`src/rtl/uart_baud_ctrl.sv`:
```
// uart_baud_ctrl: baud-rate tick generator for a UART.
// Produces a TX bit tick, an RX oversample tick and an RX mid-bit sample
// strobe from a run-time programmable clocks-per-oversample-tick divisor.
// A divisor written while running is held pending and applied on the next
// TX bit boundary so a bit is never shortened.
module uart_baud_ctrl #(
  parameter int CLK_FREQ   = 32000000,
  parameter int BAUD_RATE  = 115200,
  parameter int OVERSAMPLE = 16,
  parameter int DIV_W      = 16
) (
  input  logic             clk,
  input  logic             rst_n,
  input  logic             enable,
  input  logic             cfg_valid,
  input  logic [DIV_W-1:0] cfg_div,
  output logic             cfg_ready,
  output logic             cfg_err,
  input  logic             rx_realign,
  output logic             tx_tick,
  output logic             rx_os_tick,
  output logic             rx_sample,
  output logic [DIV_W-1:0] cur_div
);

  // Power-up divisor, rounded to nearest: (CLK + RATE/2) / RATE.
  localparam longint unsigned OS_RATE   = 64'(BAUD_RATE) * 64'(OVERSAMPLE);
  localparam longint unsigned RST_DIV_L = (64'(CLK_FREQ) + (OS_RATE / 64'd2)) / OS_RATE;
  localparam logic [DIV_W-1:0] RST_DIV  = RST_DIV_L[DIV_W-1:0];

  localparam int OS_W = (OVERSAMPLE > 1) ? $clog2(OVERSAMPLE) : 1;
  localparam logic [OS_W-1:0]  OS_LAST    = OS_W'(OVERSAMPLE - 1);
  localparam logic [OS_W-1:0]  OS_HALF_M1 = OS_W'((OVERSAMPLE / 2) - 1);
  localparam logic [OS_W-1:0]  OS_ZERO    = OS_W'(0);
  localparam logic [OS_W-1:0]  OS_ONE     = OS_W'(1);
  localparam logic [DIV_W-1:0] DIV_ZERO   = DIV_W'(0);
  localparam logic [DIV_W-1:0] DIV_ONE    = DIV_W'(1);
  localparam logic [DIV_W-1:0] DIV_TWO    = DIV_W'(2);

  localparam logic [1:0] S_IDLE = 2'd0;
  localparam logic [1:0] S_RUN  = 2'd1;
  localparam logic [1:0] S_PEND = 2'd2;

  logic [1:0]       r_state;
  logic [DIV_W-1:0] r_cur_div;
  logic [DIV_W-1:0] r_pend_div;
  logic [DIV_W-1:0] r_tx_div_cnt;
  logic [OS_W-1:0]  r_tx_os_cnt;
  logic [DIV_W-1:0] r_rx_div_cnt;
  logic [OS_W-1:0]  r_rx_os_cnt;
  logic             r_tx_tick;
  logic             r_rx_os_tick;
  logic             r_rx_sample;
  logic             r_cfg_err;
  logic             r_cfg_ready;

  logic [1:0]       w_state_nxt;
  logic [DIV_W-1:0] w_cur_div_nxt;
  logic [DIV_W-1:0] w_pend_div_nxt;
  logic [DIV_W-1:0] w_tx_div_nxt;
  logic [OS_W-1:0]  w_tx_os_nxt;
  logic [DIV_W-1:0] w_rx_div_nxt;
  logic [OS_W-1:0]  w_rx_os_nxt;

  logic             w_xfer;
  logic             w_div_ok;
  logic             w_run;
  logic [DIV_W-1:0] w_div_last;
  logic             w_tx_wrap;
  logic             w_tx_os_last;
  logic             w_rx_wrap;
  logic             w_rx_os_last;
  logic             w_tx_tick;
  logic             w_rx_os_tick;
  logic             w_rx_sample;
  logic [DIV_W-1:0] w_tx_div_inc;
  logic [OS_W-1:0]  w_tx_os_inc;
  logic [DIV_W-1:0] w_rx_div_inc;
  logic [OS_W-1:0]  w_rx_os_inc;

  assign w_xfer   = cfg_valid & r_cfg_ready;
  assign w_div_ok = (cfg_div >= DIV_TWO);
  assign w_run    = (r_state != S_IDLE) & enable;

  // Wrap compares use >= so a counter left above a smaller divisor still wraps.
  assign w_div_last   = r_cur_div - DIV_ONE;
  assign w_tx_wrap    = (r_tx_div_cnt >= w_div_last);
  assign w_tx_os_last = (r_tx_os_cnt >= OS_LAST);
  assign w_rx_wrap    = (r_rx_div_cnt >= w_div_last);
  assign w_rx_os_last = (r_rx_os_cnt >= OS_LAST);

  // A realign pulse overrides any rx wrap due on the same cycle.
  assign w_tx_tick    = w_run & w_tx_wrap & w_tx_os_last;
  assign w_rx_os_tick = w_run & ~rx_realign & w_rx_wrap;
  assign w_rx_sample  = w_rx_os_tick & (r_rx_os_cnt == OS_HALF_M1);

  // Free-running counter advance used whenever the generator is counting.
  always_comb begin
    w_tx_div_inc = w_tx_wrap ? DIV_ZERO : (r_tx_div_cnt + DIV_ONE);
    if (w_tx_wrap) begin
      w_tx_os_inc = w_tx_os_last ? OS_ZERO : (r_tx_os_cnt + OS_ONE);
    end else begin
      w_tx_os_inc = r_tx_os_cnt;
    end
    if (rx_realign) begin
      w_rx_div_inc = DIV_ZERO;
      w_rx_os_inc  = OS_ZERO;
    end else begin
      w_rx_div_inc = w_rx_wrap ? DIV_ZERO : (r_rx_div_cnt + DIV_ONE);
      if (w_rx_wrap) begin
        w_rx_os_inc = w_rx_os_last ? OS_ZERO : (r_rx_os_cnt + OS_ONE);
      end else begin
        w_rx_os_inc = r_rx_os_cnt;
      end
    end
  end

  // State, divisor and counter next-value selection.
  always_comb begin
    w_state_nxt    = r_state;
    w_cur_div_nxt  = r_cur_div;
    w_pend_div_nxt = r_pend_div;
    w_tx_div_nxt   = DIV_ZERO;
    w_tx_os_nxt    = OS_ZERO;
    w_rx_div_nxt   = DIV_ZERO;
    w_rx_os_nxt    = OS_ZERO;
    case (r_state)
      S_IDLE: begin
        if (w_xfer && w_div_ok) begin
          w_cur_div_nxt = cfg_div;
        end else begin
          w_cur_div_nxt = r_cur_div;
        end
        if (enable) begin
          w_state_nxt = S_RUN;
        end else begin
          w_state_nxt = S_IDLE;
        end
      end
      S_RUN: begin
        if (!enable) begin
          w_state_nxt = S_IDLE;
          if (w_xfer && w_div_ok) begin
            w_cur_div_nxt = cfg_div;
          end else begin
            w_cur_div_nxt = r_cur_div;
          end
        end else begin
          w_tx_div_nxt = w_tx_div_inc;
          w_tx_os_nxt  = w_tx_os_inc;
          w_rx_div_nxt = w_rx_div_inc;
          w_rx_os_nxt  = w_rx_os_inc;
          if (w_xfer && w_div_ok) begin
            w_pend_div_nxt = cfg_div;
            w_state_nxt    = S_PEND;
          end else begin
            w_state_nxt = S_RUN;
          end
        end
      end
      S_PEND: begin
        if (!enable) begin
          w_state_nxt   = S_IDLE;
          w_cur_div_nxt = r_pend_div;
        end else if (w_tx_tick) begin
          // Bit boundary: swap divisor, counters restart from zero.
          w_state_nxt   = S_RUN;
          w_cur_div_nxt = r_pend_div;
        end else begin
          w_tx_div_nxt = w_tx_div_inc;
          w_tx_os_nxt  = w_tx_os_inc;
          w_rx_div_nxt = w_rx_div_inc;
          w_rx_os_nxt  = w_rx_os_inc;
        end
      end
      default: begin
        w_state_nxt = S_IDLE;
      end
    endcase
  end

  // Register state, counters and all outputs.
  always_ff @(posedge clk or negedge rst_n) begin
    if (!rst_n) begin
      r_state      <= S_IDLE;
      r_cur_div    <= RST_DIV;
      r_pend_div   <= DIV_ZERO;
      r_tx_div_cnt <= DIV_ZERO;
      r_tx_os_cnt  <= OS_ZERO;
      r_rx_div_cnt <= DIV_ZERO;
      r_rx_os_cnt  <= OS_ZERO;
      r_tx_tick    <= 1'b0;
      r_rx_os_tick <= 1'b0;
      r_rx_sample  <= 1'b0;
      r_cfg_err    <= 1'b0;
      r_cfg_ready  <= 1'b1;
    end else begin
      r_state      <= w_state_nxt;
      r_cur_div    <= w_cur_div_nxt;
      r_pend_div   <= w_pend_div_nxt;
      r_tx_div_cnt <= w_tx_div_nxt;
      r_tx_os_cnt  <= w_tx_os_nxt;
      r_rx_div_cnt <= w_rx_div_nxt;
      r_rx_os_cnt  <= w_rx_os_nxt;
      r_tx_tick    <= w_tx_tick;
      r_rx_os_tick <= w_rx_os_tick;
      r_rx_sample  <= w_rx_sample;
      r_cfg_err    <= w_xfer & ~w_div_ok;
      r_cfg_ready  <= (w_state_nxt != S_PEND);
    end
  end

  assign cfg_ready  = r_cfg_ready;
  assign cfg_err    = r_cfg_err;
  assign tx_tick    = r_tx_tick;
  assign rx_os_tick = r_rx_os_tick;
  assign rx_sample  = r_rx_sample;
  assign cur_div    = r_cur_div;

endmodule
```
`config.mk`:
```
export PLATFORM = asap7
export DESIGN_NAME = uart_baud_ctrl
export DESIGN_NICKNAME = d
export VERILOG_FILES = /design/src/rtl/uart_baud_ctrl.sv
export SDC_FILE = /design/constraint.sdc
export NUM_CORES = 1
export LEC_CHECK = 0
export ABC_AREA = 1
export BUFFER_PORTS_ARGS = -buffer_cell BUFx2_ASAP7_75t_R
export CAP_MARGIN = 10
export CELL_PAD_IN_SITES_DETAIL_PLACEMENT = 0
export CELL_PAD_IN_SITES_GLOBAL_PLACEMENT = 1
export CORE_ASPECT_RATIO = 1.25
export CORE_MARGIN = 1.5
export CORE_UTILIZATION = 45
export CORNER = WC
export CTS_CLUSTER_SIZE = 28
export DETAILED_ROUTE_END_ITERATION = 8
export PLACE_DENSITY = 0.88
export SYNTH_ARGS = -nofsm -noshare
export SYNTH_HDL_FRONTEND = slang
export SYNTH_SLANG_ARGS = --single-unit
```
`constraint.sdc`:
```
# times in ps, capacitances in fF
create_clock -name clk -period 630 [get_ports clk]
set_input_delay 0 -clock clk [delete_from_list [all_inputs] [get_ports clk]]
set_output_delay 0 -clock clk [all_outputs]
set_load 1 [all_outputs]
```
After elaboration in Yosys (flattened, before gate mapping). Cells that the tools add are included.

$add $sub $neg: 5. $mul: 0. Div/mod/pow operators: 0. Magnitude comparators: 5. Equal/unequal tests: 6. Shifts and indexed selects: 0. Muxes and demuxes: 35. Bitwise gates (word level): 10. Reductions and logical operators: 6.

Operator list (number): $mux 16 (13); $pmux 16 s2 (2); $pmux 16 s3 (1); $mux 4 (11); $add 16x1->16 const B (2); $ge 16x16->1 (2); $ge 16x2->1 const B (1); $pmux 4 s2 (2); $sub 16x1->16 const B (1); $add 4x1->4 const B (2); $and 1x1->1 (8); $ge 4x4->1 const B (2); $mux 2 (4); $pmux 2 s3 (1); $reduce_and 3->1 (2); $eq 4x3->1 const B (1); $ne 2x2->1 const B (2); $ne 3x3->1 const B (1); $reduce_bool 3->1 (1); $eq 2x1->1 const B (1); $eq 2x2->1 const B (1); $logic_not 2->1 (1); $not 1->1 (2); $reduce_bool 2->1 (1); other kinds (2) (2).

Bits in registers: 79. Bits in latches: 0. RAM bits: 0. ROM bits: 0. Input port bits: 21. Word-level logic and storage cells: 79. Memories: 0.

Longest topological paths before layout.
Depth after elaboration: 8. Mapped depth: 17. Gate-level depth less buffers: 16.

Worst setup path before layout. No wires, ideal clock.

Path kind: flip-flop to flip-flop. Start point: register r_cur_div[1] (netlist: cur_div[1]). End point: register r_cur_div[13] (netlist: cur_div[13]). Data arrival time: 652.5 ps. Slack: -58.8 ps. Cell stages (with the launch flop): 16. Buffers on the path: 1. Cell sequence: DFFASRHQNx1 -> NAND2x2 -> NOR2x2 -> NAND2x1 -> XOR2x2 -> NAND2x1 -> OAI21x1 -> AND2x2 -> AOI21x1 -> NOR2x1 -> NAND2x1 -> AOI21x1 -> OAI21x1 -> BUFx6f -> OAI21x1 -> NAND2x2.

Cells in the longest elaborated chain, start to end: 6.

Ends and longest elaborated chain: from (decl) (RTL line 45) `logic [DIV_W-1:0] r_cur_div;`; from (signal assigned) (RTL line 199) `r_cur_div <= w_cur_div_nxt;`; $sub 16x1->16 (RTL line 86) `assign w_div_last = r_cur_div - DIV_ONE;`; $ge 16x16->1 (RTL line 87) `assign w_tx_wrap = (r_tx_div_cnt >= w_div_last);`; $and 1x1->1 (2 in series) (RTL line 93) `assign w_tx_tick = w_run & w_tx_wrap & w_tx_os_last;`; net w_tx_tick (RTL line 73) `logic w_tx_tick;`; $ne 3x3->1 (no source line); $reduce_and 3->1 (no source line).

The timed path passes the listed nets, and every way through them passes these cells. A chain may end at the register's enable or synchronous reset.

Worst setup path in the final report.
Start point: register r_cur_div[2] (netlist: cur_div[2]). End point: register r_cur_div[11] (netlist: cur_div[11]).

Same word-level chain as after synthesis.

==> results.json <==
{
  "status": "complete, but fails checks",
  "violations": "negative setup slack",
  "cts_made_buffers": 9,
  "cts_tree": "built",
  "coreArea_um2": 186.2,
  "clock_skew_ps": 8.438,
  "path_clk_slew_ps": 39,
  "crit_path_start_kind": "register",
  "synth_warnings": 1,
  "drive_gt1_share_pct": 37.15,
  "dp_slack_ps": -35.21,
  "multiInputGateArea_um2": 51.25,
  "io_pins": 42,
  "drt-m2-wl_um": 565,
  "antenna_left": 0,
  "final_nets": 950,
  "dpl.cell_count": 959,
  "vias_per_cell": 6.019,
  "dr.pass1.iters": 4,
  "synth_area_um2": 85.48,
  "clock_sinks": 79,
  "regArea_um2": 29.95,
  "hp-class": "primary input to async pin",
  "grt.total_usage_pct": 7.504,
  "async_flop_share_pct": 100.0,
  "yosysSeqAreaShare_pct": 35.03,
  "fin_ws_ps": -31.79,
  "diodes": 0,
  "cap_violations": 0,
  "slew_viol_final": 0,
  "grt_pass1_wl_um": 2795,
  "routed-wl-m3_um": 990,
  "ys_seq_elements": 79,
  "fin_crit_sh_pct": 105.0,
  "hold_viol": 0,
  "synth.distinct_cells": 35,
  "grt-ovfl-total": 0,
  "cts-root-buf": "BUFx4",
  "grt_pass1_vias": 6177,
  "final.fill_count": 915,
  "finalSetupViolCount": 53,
  "avgSynthCellArea_um2": 0.1297,
  "routed_wl_um": 1683,
  "clockBufferDepth": 2,
  "die_x_um": 15.33,
  "clkLatencyLatePin_ps": 96,
  "relSlewSlack_pct": 35.15,
  "worstPathRequired_ps": 695,
  "fin_util_pct": 58.93,
  "post_dp_cell_area_um2": 101.0,
  "synthFlopType": "DFFASRHQNx1",
  "fin_setup_tns_ps": -1111,
  "path_class": "register to register",
  "whs_ps": 3.560,
  "fmax_mhz": 1511,
  "first_iter_violations": 136,
  "final_cells": 1046,
  "start_util_pct": 45.92,
  "wl_per_cell_um": 1.609,
  "hpwl_um": 1303,
  "vias": 6296,
  "numPortBuffers": 41,
  "areaGrowthSynthToFinish_pct": 28.33,
  "rsz0062_at_grt": "true",
  "htreeDepth": 3,
  "cp_max_fo": 16,
  "die_area_um2": 282.2,
  "place.gp.congestion": 0.5524,
  "synthCells": 659,
  "wl_m4_um": 98,
  "worstMarginPinSlew_ps": 207.5,
  "die_h_um": 18.41,
  "final_area_um2": 109.7,
  "drc": 0,
  "power_uw": 404.1,
  "rows": 56,
  "ir_drop_v": 0.001340,
  "p_leak_nw": 1148,
  "cp.arrival_ps": 727,
  "finalCriticalPeriod_ps": 661.8,
  "grt_max_degree": 37,
  "setup.worst_path.end_class": "register",
  "powerDensity_nw_per_um2": 3684
}
timing repair:
item,in CTS,in global routing
hold buffers,60,2
gates cloned,1,2
endpoints found under the hold margin,84,10
endpoints found under the setup margin,57,59
setup buffers,3,4
pin swaps,9,11
resized for setup,11,37
cells in the final DEF (no fill, tap or decap), types with 30 or more instances in the layout:
master	synthesis	routed
BUFx2	15	163
NAND2x1	96	91
NOR2x1	90	84
DFFASRHQNx1	79	79
TIEHIx1	1	79
INVx1	76	72
OAI21x1	46	46
AND2x2	37	34
AOI21x1	30	30
AO21x1	31	30
sequential cells by signal, indices dropped and copies added, names as in the netlist:
name          cells
r_pend_div       16
r_tx_div_cnt     16
r_tx_os_cnt       4
rx_os_tick        1
r_rx_div_cnt     16
cfg_err           1
cfg_ready         1
r_rx_os_cnt       4
cur_div          16
tx_tick           1
rx_sample         1
r_state           2
area by class of cell:
| type | instances | area share, % |
|---|---|---|
| Multi-Input combinational cell | 475 | 46.72 |
| Sequential cell | 79 | 27.30 |
| Timing Repair Buffer | 199 | 14.69 |
| Inverter | 86 | 3.682 |
| Tie cell | 79 | 3.150 |
| Tap cell | 112 | 2.977 |
| Clock buffer | 10 | 0.9968 |
| Clock inverter | 6 | 0.4918 |
routing by layer:
layer	up-vias	part of all wire [%]	GRT usage, %
M1	2551	-	-
M2	3479	34	14.93
M3	228	59	17.81
M4	38	5.8	1.612
M5	0	1.7	1.567
M6	0	0	0
M7	-	0	0
cells in the mapped netlist (15+ instances only):
cell type | number | area [um2]
DFFASRHQNx1 | 79 | 29.95
AO21x1 | 31 | 2.712
XOR2x2 | 20 | 3.208
AND3x1 | 21 | 1.837
OAI21x1 | 46 | 5.365
NAND3x1 | 23 | 3.689
AND2x2 | 37 | 3.237
OR3x1 | 15 | 1.312
NOR2x1 | 90 | 7.873
OA21x2 | 16 | 1.633
AOI21x1 | 30 | 3.499
NAND2x2 | 16 | 2.333
INVx1 | 76 | 3.324
NAND2x1 | 96 | 8.398
BUFx2 | 15 | 1.094
cell families (layout without fill, tap and decap cells):
family / after synthesis / in the layout / synth area share, %
simple gates: 322 / 322 / 37.80
compound gates: 130 / 130 / 16.63
buf+inv: 104 / 301 / 6.243
flops: 79 / 79 / 35.03
xor+xnor: 21 / 21 / 3.940
fa+ha+maj: 2 / 2 / 0.3070
other cells: 1 / 79 / 0.05117
power breakdown:
| part | internal, mW | switching, mW |
|---|---|---|
| clock network | 0.0285 | 0.0437 |
| registers | 0.102 | 0.0130 |
| logic | 0.0981 | 0.118 |
| total | 0.228 | 0.175 |
critical path: stages, from the launching register on:
cell         delay [ps]
DFFASRHQNx1         124
BUFx6f               44
NAND3x2              34
NOR2x2               29
BUFx3                32
XOR2x2               51
OAI22x1              28
NOR3x1               31
AOI21x1              38
NOR2x1               30
NAND2x1              29
AOI21x1              27
OAI21x1              30
BUFx6f               46
OAI21x1              27
NAND2x2              25
worst paths after layout:
path / to / slack, ps / cells past startpoint / startpoint
min in group clk: cur_div[9]$_DFFE_PN0P_ / 5 / 5 / cfg_div[9]
worst min register to register: r_tx_os_cnt[1]$_DFF_PN0_ / 101 / 1 / r_tx_os_cnt[1]$_DFF_PN0_
worst min-delay path: r_tx_div_cnt[10]$_DFF_PN0_ / 4 / 5 / rst_n
max in group asynchronous: cfg_ready$_DFF_PN1_ / 493 / 5 / rst_n
worst max register to register: cur_div[11]$_DFFE_PN0P_ / -32 / 15 / cur_div[2]$_DFFE_PN0P_
worst max-delay path: cur_div[11]$_DFFE_PN0P_ / -32 / 15 / cur_div[2]$_DFFE_PN0P_
No activity file was read; power rests on OpenSTA's default activity.
